[src/rtl/y_mem_pkg.sv]
// rtl/y_mem_pkg.sv - shared funct3, state and byte-enable encodings for the load/store unit
package y_mem_pkg;

    localparam logic [2:0] F3_LB  = 3'b000;
    localparam logic [2:0] F3_LH  = 3'b001;
    localparam logic [2:0] F3_LW  = 3'b010;
    localparam logic [2:0] F3_LBU = 3'b100;
    localparam logic [2:0] F3_LHU = 3'b101;
    localparam logic [2:0] F3_SB  = 3'b000;
    localparam logic [2:0] F3_SH  = 3'b001;
    localparam logic [2:0] F3_SW  = 3'b010;

    localparam logic [1:0] ST_IDLE  = 2'd0;
    localparam logic [1:0] ST_REQ   = 2'd1;
    localparam logic [1:0] ST_DONE  = 2'd2;
    localparam logic [1:0] ST_FAULT = 2'd3;

    localparam logic [3:0] BE_NONE    = 4'b0000;
    localparam logic [3:0] BE_BYTE    = 4'b0001;
    localparam logic [3:0] BE_LO_HALF = 4'b0011;
    localparam logic [3:0] BE_HI_HALF = 4'b1100;
    localparam logic [3:0] BE_WORD    = 4'b1111;

    // True when exactly one direction is set, funct3 is legal for it and the address is aligned.
    function automatic logic access_ok(input logic rd, input logic wr,
                                       input logic [2:0] f3, input logic [1:0] lo);
        logic legal_f3;
        logic aligned;
        if (rd)
            legal_f3 = (f3 == F3_LB) || (f3 == F3_LH) || (f3 == F3_LW) ||
                       (f3 == F3_LBU) || (f3 == F3_LHU);
        else
            legal_f3 = (f3 == F3_SB) || (f3 == F3_SH) || (f3 == F3_SW);
        case (f3[1:0])
            2'b01:   aligned = !lo[0];
            2'b10:   aligned = (lo == 2'b00);
            default: aligned = 1'b1;
        endcase
        return (rd ^ wr) && legal_f3 && aligned;
    endfunction

endpackage

[src/rtl/y_lsu_if.sv]
// rtl/y_lsu_if.sv - word-addressed data memory bus with req/ack handshake
interface y_lsu_if;
    logic        mem_req;
    logic        mem_we;
    logic [31:0] mem_addr;
    logic [3:0]  mem_be;
    logic [31:0] mem_wdata;
    logic [31:0] mem_rdata;
    logic        mem_ack;

    modport master (
        output mem_req, mem_we, mem_addr, mem_be, mem_wdata,
        input  mem_rdata, mem_ack
    );

    modport slave (
        input  mem_req, mem_we, mem_addr, mem_be, mem_wdata,
        output mem_rdata, mem_ack
    );
endinterface

[src/rtl/y_lsu_lane.sv]
// rtl/y_lsu_lane.sv - store byte-lane steering and load lane extraction/extension
module y_lsu_lane
    import y_mem_pkg::*;
(
    input  logic [2:0]  funct3,
    input  logic [1:0]  addr_lo,
    input  logic [31:0] store_data,
    input  logic [31:0] load_word,
    output logic [3:0]  be,
    output logic [31:0] wdata,
    output logic [31:0] load_data
);

    logic [7:0]  byte_v;
    logic [15:0] half_v;

    // Store side: size picks the enable pattern, data is replicated so every lane carries it.
    always_comb begin
        be    = BE_NONE;
        wdata = store_data;
        case (funct3[1:0])
            2'b00: begin
                be    = BE_BYTE << addr_lo;
                wdata = {4{store_data[7:0]}};
            end
            2'b01: begin
                be    = addr_lo[1] ? BE_HI_HALF : BE_LO_HALF;
                wdata = {2{store_data[15:0]}};
            end
            default: begin
                be    = BE_WORD;
                wdata = store_data;
            end
        endcase
    end

    // Load side: pick the addressed lane, then sign- or zero-extend by funct3.
    always_comb begin
        byte_v = load_word[{addr_lo, 3'b000} +: 8];
        half_v = load_word[{addr_lo[1], 4'b0000} +: 16];
        case (funct3)
            F3_LB:   load_data = {{24{byte_v[7]}}, byte_v};
            F3_LH:   load_data = {{16{half_v[15]}}, half_v};
            F3_LBU:  load_data = {24'h0, byte_v};
            F3_LHU:  load_data = {16'h0, half_v};
            default: load_data = load_word;
        endcase
    end

endmodule

[src/rtl/y_lsu.sv]
// rtl/y_lsu.sv - multi-cycle load/store unit between execute and write-back
module y_lsu
    import y_mem_pkg::*;
#(
    parameter int TIMEOUT = 16
) (
    input  logic        clk,
    input  logic        rst,
    input  logic        start,
    input  logic        MemRead,
    input  logic        MemWrite,
    input  logic [2:0]  funct3,
    input  logic [31:0] exeOut,
    input  logic [31:0] rd2,
    output logic [31:0] memOut,
    output logic        busy,
    output logic        done,
    output logic        fault,
    y_lsu_if.master     mem
);

    localparam logic [7:0] TMO = 8'(TIMEOUT);

    logic [1:0]  state_q, state_d;
    logic [31:0] addr_q, addr_d;
    logic [2:0]  f3_q, f3_d;
    logic        we_q, we_d;
    logic [3:0]  be_q, be_d;
    logic [31:0] wdata_q, wdata_d;
    logic [7:0]  cnt_q, cnt_d;
    logic [31:0] out_q, out_d;

    logic [2:0]  lane_f3;
    logic [1:0]  lane_lo;
    logic [3:0]  lane_be;
    logic [31:0] lane_wdata;
    logic [31:0] lane_load;

    // In IDLE the lane steers the incoming request; afterwards it decodes the latched one.
    assign lane_f3 = (state_q == ST_IDLE) ? funct3 : f3_q;
    assign lane_lo = (state_q == ST_IDLE) ? exeOut[1:0] : addr_q[1:0];

    y_lsu_lane u_lane (
        .funct3     (lane_f3),
        .addr_lo    (lane_lo),
        .store_data (rd2),
        .load_word  (mem.mem_rdata),
        .be         (lane_be),
        .wdata      (lane_wdata),
        .load_data  (lane_load)
    );

    // Next-state: accept/reject in IDLE, wait for ack or timeout in REQ, one-cycle DONE/FAULT.
    always_comb begin
        state_d = state_q;
        addr_d  = addr_q;
        f3_d    = f3_q;
        we_d    = we_q;
        be_d    = be_q;
        wdata_d = wdata_q;
        cnt_d   = cnt_q;
        out_d   = out_q;
        case (state_q)
            ST_IDLE: begin
                if (start) begin
                    if (access_ok(MemRead, MemWrite, funct3, exeOut[1:0])) begin
                        state_d = ST_REQ;
                        addr_d  = exeOut;
                        f3_d    = funct3;
                        we_d    = MemWrite;
                        be_d    = lane_be;
                        wdata_d = lane_wdata;
                        cnt_d   = 8'd0;
                    end else begin
                        state_d = ST_FAULT;
                    end
                end
            end
            ST_REQ: begin
                // Ack is checked first so it wins over a timeout in the same cycle.
                if (mem.mem_ack) begin
                    if (!we_q)
                        out_d = lane_load;
                    state_d = ST_DONE;
                end else begin
                    cnt_d = cnt_q + 8'd1;
                    if (cnt_d == TMO)
                        state_d = ST_FAULT;
                end
            end
            default: state_d = ST_IDLE;
        endcase
    end

    // State and latched request registers with synchronous reset.
    always_ff @(posedge clk) begin
        if (rst) begin
            state_q <= ST_IDLE;
            addr_q  <= 32'h0;
            f3_q    <= 3'b000;
            we_q    <= 1'b0;
            be_q    <= BE_NONE;
            wdata_q <= 32'h0;
            cnt_q   <= 8'd0;
            out_q   <= 32'h0;
        end else begin
            state_q <= state_d;
            addr_q  <= addr_d;
            f3_q    <= f3_d;
            we_q    <= we_d;
            be_q    <= be_d;
            wdata_q <= wdata_d;
            cnt_q   <= cnt_d;
            out_q   <= out_d;
        end
    end

    assign mem.mem_req   = (state_q == ST_REQ);
    assign mem.mem_we    = mem.mem_req & we_q;
    assign mem.mem_be    = mem.mem_req ? be_q : BE_NONE;
    assign mem.mem_addr  = {addr_q[31:2], 2'b00};
    assign mem.mem_wdata = wdata_q;

    assign memOut = out_q;
    assign busy   = (state_q != ST_IDLE);
    assign done   = (state_q == ST_DONE) || (state_q == ST_FAULT);
    assign fault  = (state_q == ST_FAULT);

endmodule

[src/flat_wrapper.sv]
// flat-port wrapper written by rule: the top's interface ports become plain ports
module y_lsu_flat import y_mem_pkg::*;
#(
    parameter int TIMEOUT = 16
)
  (clk, rst, start, MemRead, MemWrite, funct3, exeOut, rd2, memOut, busy, done, fault, mem_mem_req, mem_mem_we, mem_mem_addr, mem_mem_be, mem_mem_wdata, mem_mem_rdata, mem_mem_ack);
  y_lsu_if mem_i ();
  input  logic clk;
  input  logic rst;
  input  logic start;
  input  logic MemRead;
  input  logic MemWrite;
  input  logic [2:0] funct3;
  input  logic [31:0] exeOut;
  input  logic [31:0] rd2;
  output logic [31:0] memOut;
  output logic busy;
  output logic done;
  output logic fault;
  output wire logic [$bits(mem_i.mem_req)-1:0] mem_mem_req;
  output wire logic [$bits(mem_i.mem_we)-1:0] mem_mem_we;
  output wire logic [$bits(mem_i.mem_addr)-1:0] mem_mem_addr;
  output wire logic [$bits(mem_i.mem_be)-1:0] mem_mem_be;
  output wire logic [$bits(mem_i.mem_wdata)-1:0] mem_mem_wdata;
  input wire logic [$bits(mem_i.mem_rdata)-1:0] mem_mem_rdata;
  input wire logic [$bits(mem_i.mem_ack)-1:0] mem_mem_ack;
  assign mem_mem_req = mem_i.mem_req;
  assign mem_mem_we = mem_i.mem_we;
  assign mem_mem_addr = mem_i.mem_addr;
  assign mem_mem_be = mem_i.mem_be;
  assign mem_mem_wdata = mem_i.mem_wdata;
  assign mem_i.mem_rdata = mem_mem_rdata;
  assign mem_i.mem_ack = mem_mem_ack;
  y_lsu #(.TIMEOUT(TIMEOUT)) u_core (.clk(clk), .rst(rst), .start(start), .MemRead(MemRead), .MemWrite(MemWrite), .funct3(funct3), .exeOut(exeOut), .rd2(rd2), .memOut(memOut), .busy(busy), .done(done), .fault(fault), .mem(mem_i));
endmodule
[config.mk]
export PLATFORM = asap7
export DESIGN_NAME = y_lsu_flat
export DESIGN_NICKNAME = d
export VERILOG_FILES = /design/src/rtl/y_mem_pkg.sv /design/src/rtl/y_lsu_if.sv /design/src/rtl/y_lsu_lane.sv /design/src/rtl/y_lsu.sv /design/src/flat_wrapper.sv
export SDC_FILE = /design/constraint.sdc
export NUM_CORES = 1
export LEC_CHECK = 0
export BUFFER_PORTS_ARGS = -buffer_cell BUFx2_ASAP7_75t_R
export CORE_MARGIN = 1
export CORE_UTILIZATION = 54
export CORNER = TC
export CTS_BUF_LIST = BUFx4_ASAP7_75t_R
export DETAILED_ROUTE_END_ITERATION = 6
export GPL_ROUTABILITY_DRIVEN = 0
export PLACE_DENSITY_LB_ADDON = 0.08
export SLEW_MARGIN = 10
export SYNTH_ARGS = -nofsm -noshare
export SYNTH_HDL_FRONTEND = slang
export SYNTH_SLANG_ARGS = --single-unit
[constraint.sdc]
# times in ps, capacitances in fF
create_clock -name clk -period 390 [get_ports clk]
set_input_delay 19.5 -clock clk [delete_from_list [all_inputs] [get_ports clk]]
set_output_delay 19.5 -clock clk [all_outputs]
set_load 2 [all_outputs]
==> results of run 1 <==
[how the worst max path moves through the flow]
stage                                    end  cells past startpoint
floorplan                     u_core.be_q[1]                     10
global placement           u_core.memOut[30]                      6
detailed placement         u_core.memOut[17]                      6
CTS                        u_core.memOut[29]                      6
global route        u_core.mem.mem_wdata[21]                      9
finish                     u_core.memOut[10]                      9
[state kept, by name, indices dropped and copies added (netlist names)]
signal,cells
u_core.mem.mem_wdata,32
u_core.state_q,2
u_core.we_q,1
u_core.memOut,32
u_core.f3_q,3
u_core.addr_q,32
u_core.be_q,4
u_core.cnt_q,8
[area by class of cell]
type / count / area [µm²] / share of cell area [%]
multi-input cells: 378 / 42.4 / 37.0
flip-flops and latches: 114 / 33.2 / 29.0
repair buffers: 380 / 28.0 / 24.5
inverters: 121 / 5.37 / 4.69
well taps: 92 / 2.68 / 2.34
clock buffers: 20 / 2.04 / 1.78
clock inverters: 10 / 0.612 / 0.535
tie cells: 2 / 0.0875 / 0.0764
[layout by cell type (no fill, tap or decap), types with 10 or more instances in the layout]
| master | instances |
|---|---|
| NAND2x1 | 85 |
| AOI211x1 | 10 |
| OR3x1 | 18 |
| BUFx2 | 369 |
| OA211x2 | 78 |
| AND3x1 | 25 |
| AO21x1 | 30 |
| OR2x2 | 16 |
| OA21x2 | 19 |
| INVx2 | 11 |
| DFFHQNx1 | 114 |
| BUFx4 | 20 |
| NOR2x1 | 10 |
| AOI221x1 | 28 |
| AOI22x1 | 12 |
| INVx1 | 118 |
[cell families after synthesis]
logic type | after synthesis
AOI/OAI and AO/OA | 199
DFF | 114
and+or+nand+nor | 178
xor gates and xnor gates | 1
other | 1
buffers and inverters | 198
[metal layers]
layer | track usage [%] | vias up | wire length [µm]
M7 | 0 | - | 0
M6 | 0 | 0 | 0
M5 | 4.90 | 0 | 114
M4 | 5.08 | 129 | 291
M3 | 24.2 | 596 | 1020
M2 | 27.1 | 3917 | 783
M1 | - | 2978 | -
[repair_timing]
item                       CTS  global route
hold endpoints to repair    75             8
setup endpoints to repair    0             0
hold buffers               154             8
[critical path, cell delays in order (launching register included)]
cell and delay (ps):
DFFHQNx1 59, AND2x4 40, INVx4 28, OR3x1 39, NAND2x1 48, AND2x4 43
AOI22x1 14, BUFx2 26, AOI221x1 15, BUFx2 26
[through the flow]
stage                     setup WS, ps  hold slack [ps]
after floorplan                   76.2             31.0
after global placement            61.0             53.5
after detailed placement          51.2             52.6
after CTS                         42.1            0.124
after global routing              24.2            0.250
final                             33.1             3.41
[power groups by stage]
stage	combinational (mW)	sequential, mW	clock [mW]
CTS	0.233	0.379	0.225
detailed placement	0.205	0.393	0
global route	0.247	0.379	0.236
finish	0.238	0.379	0.223
global placement	0.204	0.393	0
floorplan	0.162	0.391	0
==> impl_metrics.toml, run 1 <==
[critical_path]
cp_max_fo = 19
rr_worst_depth = 9
end_kind = "register"
r2r_setup_slack_ps = 33
worstPathArrival_ps = 417
worstSetupStartpointType = "register"
required_ps = 451
timing.rr.start = "u_core.state_q[1]"
startpoint = "u_core.state_q[1]"
path_class = "reg2reg"
r2r-end = "u_core.memOut[10]"

[sta]
rsz0062_at_grt = "no"
worst_pin_slew_ps = 254
drv_slew = 0
layout_worst_path_cycle_share_pct = 91.5
fmax_mhz = 2800
hold_violations = 0
fin_tns_setup_ps = 0
clock_skew_ps = 5.17
period_needed_ps = 357
slew_headroom_pct = 20.6
setup_violations = 0

[routing]
drt-pass1-iter-count = 4
vias = 7620
vias_per_cell = 6.82
wl_per_cell_um = 1.98
wl_um = 2210
ant_nets = 0
drt_iter0_drc = 233
drc = 0

[power]
power.switching_mw = 0.261
totalPowerFinal_mw = 0.840
ir_drop_mv = 2.34
combPwrFrac_pct = 28.3
netSwitchingFraction_pct = 31.1
internal-power_mw = 0.579
p_leak_nw = 105
seqPwrFrac_pct = 45.1
power_frac_clock_pct = 26.6
pwr_density_cell_nw_per_um2 = 7340

[floorplanning]
row_count = 46
die-height_um = 14.7
die-area_um2 = 216
num_io_pins = 210
initial_core_util_pct = 55.6
die_x_um = 14.7
core_um2 = 157

[final_layout]
final_area_um2 = 114
fill_cells = 768
drive_gt1_share_pct = 53.6
area_growth_pct = 31.2
utilization_pct = 72.9
n_antenna_cell = 0
nets = 1119
instances_no_fill = 1117

[global_route]
first_global_vias = 7318
grt_overflow = 0
grt_pass1_wl_um = 3460
track_usage_pct = 12.5
grt_max_degree = 76

[synth]
synth_comb_area_leader = "compound AO/OA/AOI/OAI gates"
synth.distinct_cells = 40
synth_compound_area_share_pct = 29.8
ys.flop_type = "DFFHQNx1"
syn_inst = 691
synth-xor-area-share_pct = 0.184
synthAdderAreaFrac_pct = 0
synth_area_per_cell_um2 = 0.126
synth-seq-area-share_pct = 38.1
async_flop_share_pct = 0
ys_warn_count = 1
synthTopCellsByArea = "DFFHQNx1, OA211x2, NAND2x1, AOI221x1, INVx1"
syn_area_um2 = 87.3
synthSimpleGateAreaFrac_pct = 18.6
synth_most_common_cell = "INVx1"
synth_top_area_share_pct = 38.1
yosysTopAreaCell = "DFFHQNx1"
synth_common_cells = "INVx1, DFFHQNx1, NAND2x1"
ys_seq_elements = 114

[place]
port_buffers = 207
dpl_cell_area_um2 = 100
dp_hpwl_um = 1480
dp.cells = 925

[clocking]
clock-sinks = 114
path_clk_slew_ps = 20
htreeDepth = 4
clock_path_buffers = 2
clockRootBuffer = "BUFx4"
clk-insertion-delay-late_ps = 74
cts_tree = "done"
cts_inserted_buffers = 17
cts_setup_buffers = 0
cts_resized = 0

[min_path]
min_delay_path_depth = 4
holdCritPathClass = "in2reg"
hold_end = "u_core.mem.mem_wdata[1]"
hp-start = "rd2[1]"

[job]
cap_viol_max_count = 0

[outcome]
status = "finished, final reports clean"
No activity file was read; power rests on OpenSTA's default activity.
==> run 2: changes to the inputs <==
--- a/config.mk
+++ b/config.mk
@@ -7,7 +7,7 @@
 export LEC_CHECK = 0
 export BUFFER_PORTS_ARGS = -buffer_cell BUFx2_ASAP7_75t_R
 export CORE_MARGIN = 1
-export CORE_UTILIZATION = 54
+export CORE_UTILIZATION = 55
 export CORNER = TC
 export CTS_BUF_LIST = BUFx4_ASAP7_75t_R
 export DETAILED_ROUTE_END_ITERATION = 6
==> constraint.sdc (replaced) <==
# times in ps, capacitances in fF
create_clock -name clk -period 450 [get_ports clk]
set_input_delay 22.5 -clock clk [delete_from_list [all_inputs] [get_ports clk]]
set_output_delay 22.5 -clock clk [all_outputs]
set_load 2 [all_outputs]
==> run 2 against run 1 <==
Against the previous run:
- via count is essentially flat
- critical path depth shrank 2
- setup slack lost 9.5 ps
- clock skew shrank 0.39 ps
- first-iteration DRC count shrank 28%
- die area shrank 1.6%
- non-clock buffer count shrank 8
- critical endpoint is now u_core.memOut[22]
- sequential share of layout area grew 0.12 points
- flip-flop and latch count is the same
- register-to-register slack lost 9.5 ps
==> impl_metrics.toml, run 2 (same netlist as run 1, synthesis figures left out) <==
[outcome]
status = "finished, final reports clean"

[final_layout]
fill_cells = 771
nets = 1111
area_growth_pct = 30.6
mostFrequentLayoutCells = "BUFx2, INVx1, DFFHQNx1"
multi_input_area_um2 = 42.4
drive_gt1_share_pct = 53.3
n_antenna_cell = 0
final-seq-area_um2 = 33.2
layout_commonest_cell = "BUFx2"

[power]
pwr_density_cell_nw_per_um2 = 6460
power.switching_mw = 0.241
p_leak_nw = 105
internal-power_mw = 0.495
seqPwrFrac_pct = 44.7
ir_drop_mv = 2.21
power_frac_clock_pct = 27.8
netSwitchingFraction_pct = 32.7
combPwrFrac_pct = 27.5
totalPowerFinal_mw = 0.736

[job]
cap_viol_max_count = 0

[global_route]
track_usage_pct = 12.4
grt_max_degree = 76
grt_pass1_wl_um = 3430
grt_overflow = 0
first_global_vias = 7235

[critical_path]
cp_max_fo = 17
slowest_delay_ps = 78
path_buf_inv = 1
path_cells = "AND2x4, NAND2x1, AOI221x1, AOI22x1, OA211x2, AOI221x1, BUFx2"
crit_path_top_delay_cell = "DFFHQNx1"
timing.critical_path.mode_cell = "AOI221x1"
timing.rr.start = "u_core.state_q[0]"
r2r_setup_slack_ps = 24
end_kind = "register"
required_ps = 519
cp_top_family = "compound AO/OA/AOI/OAI gates"
r2r-end = "u_core.memOut[22]"
rr_worst_depth = 7
worstPathArrival_ps = 496
worstSetupStartpointType = "register"
path_class = "reg2reg"

[sta]
fmax_mhz = 2350
fin_tns_setup_ps = 0
layout_worst_path_cycle_share_pct = 94.8
hold_violations = 0
slew_headroom_pct = 19.3
rsz0062_at_grt = "no"
drv_slew = 0
period_needed_ps = 426
worst_pin_slew_ps = 258
setup_violations = 0
clock_skew_ps = 4.78

[clocking]
clock_path_buffers = 2
clockRootBuffer = "BUFx4"
path_clk_slew_ps = 21
cts_tree = "done"
clock-sinks = 114
clk-insertion-delay-late_ps = 74
htreeDepth = 4
cts_setup_buffers = 0
cts_resized = 0
cts_inserted_buffers = 17

[floorplanning]
die-height_um = 14.6
die_x_um = 14.6
core_um2 = 156
num_io_pins = 210
die-area_um2 = 213
initial_core_util_pct = 56.1
row_count = 46

[min_path]
hp-start = "start"
min_delay_path_depth = 4
holdCritPathClass = "in2reg"
hold_end = "u_core.state_q[0]"

[routing]
drt_iter0_drc = 168
vias = 7619
vias_per_cell = 6.86
drt-pass1-iter-count = 4
wl_per_cell_um = 1.94
drc = 0
ant_nets = 0
wl_um = 2160

[place]
port_buffers = 207
dp_hpwl_um = 1500
==> run 2: cell types whose count changed in the layout (fill, tap and decap cells not counted) <==
cell,previous run,this run
BUFx6f,3,2
INVx5,0,2
INVx6,0,1
INVx3,0,4
BUFx4,20,17
BUFx2,369,364
INVx2,11,8
INVx4,2,3
BUFx3,8,6
==> run 2: worst max path at each step <==
stage / startpoint / end / slack, ps / depth (start not counted)
floorplan: u_core.state_q[0] / u_core.be_q[1] / 136 / 10
global placement: u_core.state_q[0] / u_core.memOut[29] / 76 / 6
detailed placement: u_core.state_q[0] / u_core.memOut[27] / 63 / 6
CTS: u_core.state_q[0] / u_core.memOut[22] / 37 / 7
global route: u_core.state_q[0] / u_core.memOut[22] / 7 / 7
finish: u_core.state_q[0] / u_core.memOut[22] / 24 / 7
==> run 2: worst reg2reg max path, stage by stage (launching register included) <==
cell and delay [ps]:
DFFHQNx1 78, AND2x4 47, NAND2x1 61, AOI221x1 65
AOI22x1 37, OA211x2 71, AOI221x1 36, BUFx2 28
==> run 2: cell type report <==
class / count / share of cell area, %
inverters: 121 / 4.71
flip-flops and latches: 114 / 29.2
well taps: 92 / 2.35
clock buffers: 17 / 1.52
clock inverters: 15 / 0.998
tie cells: 2 / 0.0767
multi-input cells: 378 / 37.2
repair buffers: 372 / 24.0
==> run 2: per-layer routing <==
metal,GRT usage [%],wire (µm),vias up
M5,4.64,110,0
M2,27.3,777,3965
M6,0,0,0
M4,4.67,274,122
M1,-,-,2964
M3,24.0,997,568
M7,0,0,-
==> run 2: stage by stage <==
step	utilization (%)	cell area (µm²)	instances	hold slack (ps)	setup slack [ps]
finish	73.3	114	1111	3.14	23.6
global route	73.3	114	1111	0.334	6.99
CTS	73.2	114	1109	0.282	37.0
detailed placement	64.1	99.7	922	56.3	62.7
global placement	64.1	99.7	922	55.8	75.6
floorplan	-	87.3	692	34.0	136
==> run 2: power groups by stage <==
stage               clock network [mW]  registers [mW]  logic [mW]
global placement                     0           0.341       0.174
detailed placement                   0           0.341       0.175
CTS                              0.207           0.329       0.201
floorplan                            0           0.339       0.140
finish                           0.205           0.329       0.203
global route                     0.216           0.329       0.211
==> run 2: repair_timing <==
item                                    in CTS  in global routing
hold buffers                               155                  2
endpoints found under the setup margin       0                  0
hold endpoints to repair                    78                  2
==> run 3: changes to the inputs <==
--- a/config.mk
+++ b/config.mk
@@ -5,15 +5,15 @@
 export SDC_FILE = /design/constraint.sdc
 export NUM_CORES = 1
 export LEC_CHECK = 0
+export ABC_AREA = 1
 export BUFFER_PORTS_ARGS = -buffer_cell BUFx2_ASAP7_75t_R
-export CORE_MARGIN = 1
 export CORE_UTILIZATION = 55
 export CORNER = TC
 export CTS_BUF_LIST = BUFx4_ASAP7_75t_R
 export DETAILED_ROUTE_END_ITERATION = 6
 export GPL_ROUTABILITY_DRIVEN = 0
 export PLACE_DENSITY_LB_ADDON = 0.08
-export SLEW_MARGIN = 10
+export SLEW_MARGIN = 20
 export SYNTH_ARGS = -nofsm -noshare
 export SYNTH_HDL_FRONTEND = slang
 export SYNTH_SLANG_ARGS = --single-unit
==> run 3 against run 2 <==
Against the previous run:
- hold slack lost 1.2 ps
- synthesized cell count grew 17%
- final area grew 11%
- power grew 4.2%
- critical path type unchanged
- first-iteration DRC count shrank 32%
- highest routed layer unchanged
==> impl_metrics.toml, run 3 <==
[routing]
wl_per_cell_um = 1.80
drt-pass1-iter-count = 4
ant_nets = 0
drt_iter0_drc = 114
drc = 0
wl_um = 2320
vias_per_cell = 6.25
vias = 8040

[synth]
ys.flop_type = "DFFHQNx1"
synthAdderAreaFrac_pct = 0
ys_seq_elements = 114
async_flop_share_pct = 0
synthTopCellsByArea = "DFFHQNx1, AOI21x1, AO21x1, OAI21x1, INVx1"
yosysTopAreaCell = "DFFHQNx1"
synth_area_per_cell_um2 = 0.118
synth.distinct_cells = 25
ys_warn_count = 1
synth-seq-area-share_pct = 34.9
synth_most_common_cell = "AOI21x1"
syn_inst = 810
synth_top_area_share_pct = 34.9
synth_common_cells = "AOI21x1, INVx1, DFFHQNx1"
synthSimpleGateAreaFrac_pct = 13.8
synth_comb_area_leader = "compound AO/OA/AOI/OAI gates"
synth-xor-area-share_pct = 0.168
syn_area_um2 = 95.3
synth_compound_area_share_pct = 37.2

[critical_path]
path_class = "reg2reg"
end_kind = "register"
worstSetupStartpointType = "register"
cp_max_fo = 16
required_ps = 507
path_cells = "BUFx3, AOI21x1, INVx1, NAND2x1, OAI21x1, NAND2x1, AOI21x1, AOI21x1"
timing.critical_path.mode_cell = "AOI21x1"
path_buf_inv = 2
worstPathArrival_ps = 452
crit_path_top_delay_cell = "DFFHQNx1"
cp_top_family = "compound AO/OA/AOI/OAI gates"
slowest_delay_ps = 81

[sta]
clock_skew_ps = 4.86
fin_tns_setup_ps = 0
slew_headroom_pct = 25.0
setup_slack_ps = 54.8
period_needed_ps = 395
drv_slew = 0
fmax_mhz = 2530
worst_pin_slew_ps = 240
rsz0062_at_grt = "no"
layout_worst_path_cycle_share_pct = 87.8
hold-worst-slack_ps = 1.94
setup_violations = 0
hold_violations = 0

[place]
place_ws_ps = 60.7
port_buffers = 207
dpl_cell_area_um2 = 108
dp_hpwl_um = 1600

[clocking]
clock_path_buffers = 2
htreeDepth = 4
cts_inserted_buffers = 17
clockRootBuffer = "BUFx4"
cts_tree = "done"
clock-sinks = 114
clk-insertion-delay-late_ps = 74
path_clk_slew_ps = 20

[final_layout]
final_area_um2 = 127
drive_gt1_share_pct = 42.5
nets = 1283
fill_cells = 821
area_growth_pct = 32.8
layout_commonest_cell = "BUFx2"
n_antenna_cell = 0
mostFrequentLayoutCells = "BUFx2, AOI21x1, INVx1"

[global_route]
grt_max_degree = 108
grt_pass1_wl_um = 3640
first_global_vias = 8019
grt_overflow = 0
track_usage_pct = 12.1

[floorplanning]
die_x_um = 15.2
die-height_um = 15.2
row_count = 48
die-area_um2 = 230
num_io_pins = 210
core_um2 = 170
initial_core_util_pct = 56.0

[power]
p_leak_nw = 112
ir_drop_mv = 2.26
pwr_density_cell_nw_per_um2 = 6060
totalPowerFinal_mw = 0.767

[min_path]
holdCritPathClass = "in2reg"

[outcome]
status = "finished, final reports clean"

[job]
cap_viol_max_count = 0
==> run 3: worst paths after layout <==
check                                  startpoint                 to  slack (ps)  cells after the start
worst max-delay path            u_core.state_q[1]  u_core.memOut[31]          55                      8
worst min register to register   u_core.addr_q[9]   u_core.addr_q[9]          53                      1
worst min-delay path            mem_mem_rdata[14]  u_core.memOut[14]           2                      5
worst max register to register  u_core.state_q[1]  u_core.memOut[31]          55                      8
==> run 3: metrics by stage <==
step | cells | util, %
2_1_floorplan | 811 | -
3_3_place_gp | 1048 | 63.6
3_5_place_dp | 1048 | 63.6
4_1_cts | 1253 | 72.6
5_1_grt | 1287 | 74.4
6_report | 1287 | 74.4
==> run 3: metal layers <==
metal / wire, µm / track usage, % / vias to the layer above
M3: 1200 / 25.5 / 485
M6: 0 / 0 / 0
M5: 124 / 4.29 / 0
M4: 215 / 4.42 / 141
M7: 0 / 0 / -
M1: - / - / 3294
M2: 776 / 24.8 / 4120
==> run 3: layout make-up <==
| class | instances | area [µm²] | share of cell area, % |
|---|---|---|---|
| Clock buffer | 18 | 1.84 | 1.45 |
| Clock inverter | 14 | 0.904 | 0.715 |
| Inverter | 155 | 6.93 | 5.47 |
| Timing Repair Buffer | 427 | 32.0 | 25.3 |
| Tie cell | 2 | 0.0875 | 0.0691 |
| Multi-Input combinational cell | 461 | 48.7 | 38.5 |
| Tap cell | 96 | 2.80 | 2.21 |
| Sequential cell | 114 | 33.2 | 26.3 |
==> run 3: worst min-delay path, cell delays in order <==
cell and delay [ps]:
BUFx2 15, INVx1 14, NOR2x1 15, NOR2x1 12, AOI21x1 9
==> run 3: what timing repair did <==
action / 4_1_cts / 5_1_grt
setup buffers: 0 / 0
gates resized for setup: 0 / 0
hold buffers: 173 / 32
endpoints found under the hold margin: 102 / 32
==> run 3: report_power, final <==
group / internal [mW] / switching [mW]
clock network: 0.0801 / 0.116
logic: 0.0970 / 0.139
registers: 0.323 / 0.0114
==> run 3: kinds of logic after synthesis <==
family	after synthesis
flip-flops	114
XOR/XNOR	1
other	1
buffers and inverters	234
AND/OR/NAND/NOR	136
AO/OA/AOI/OAI	324
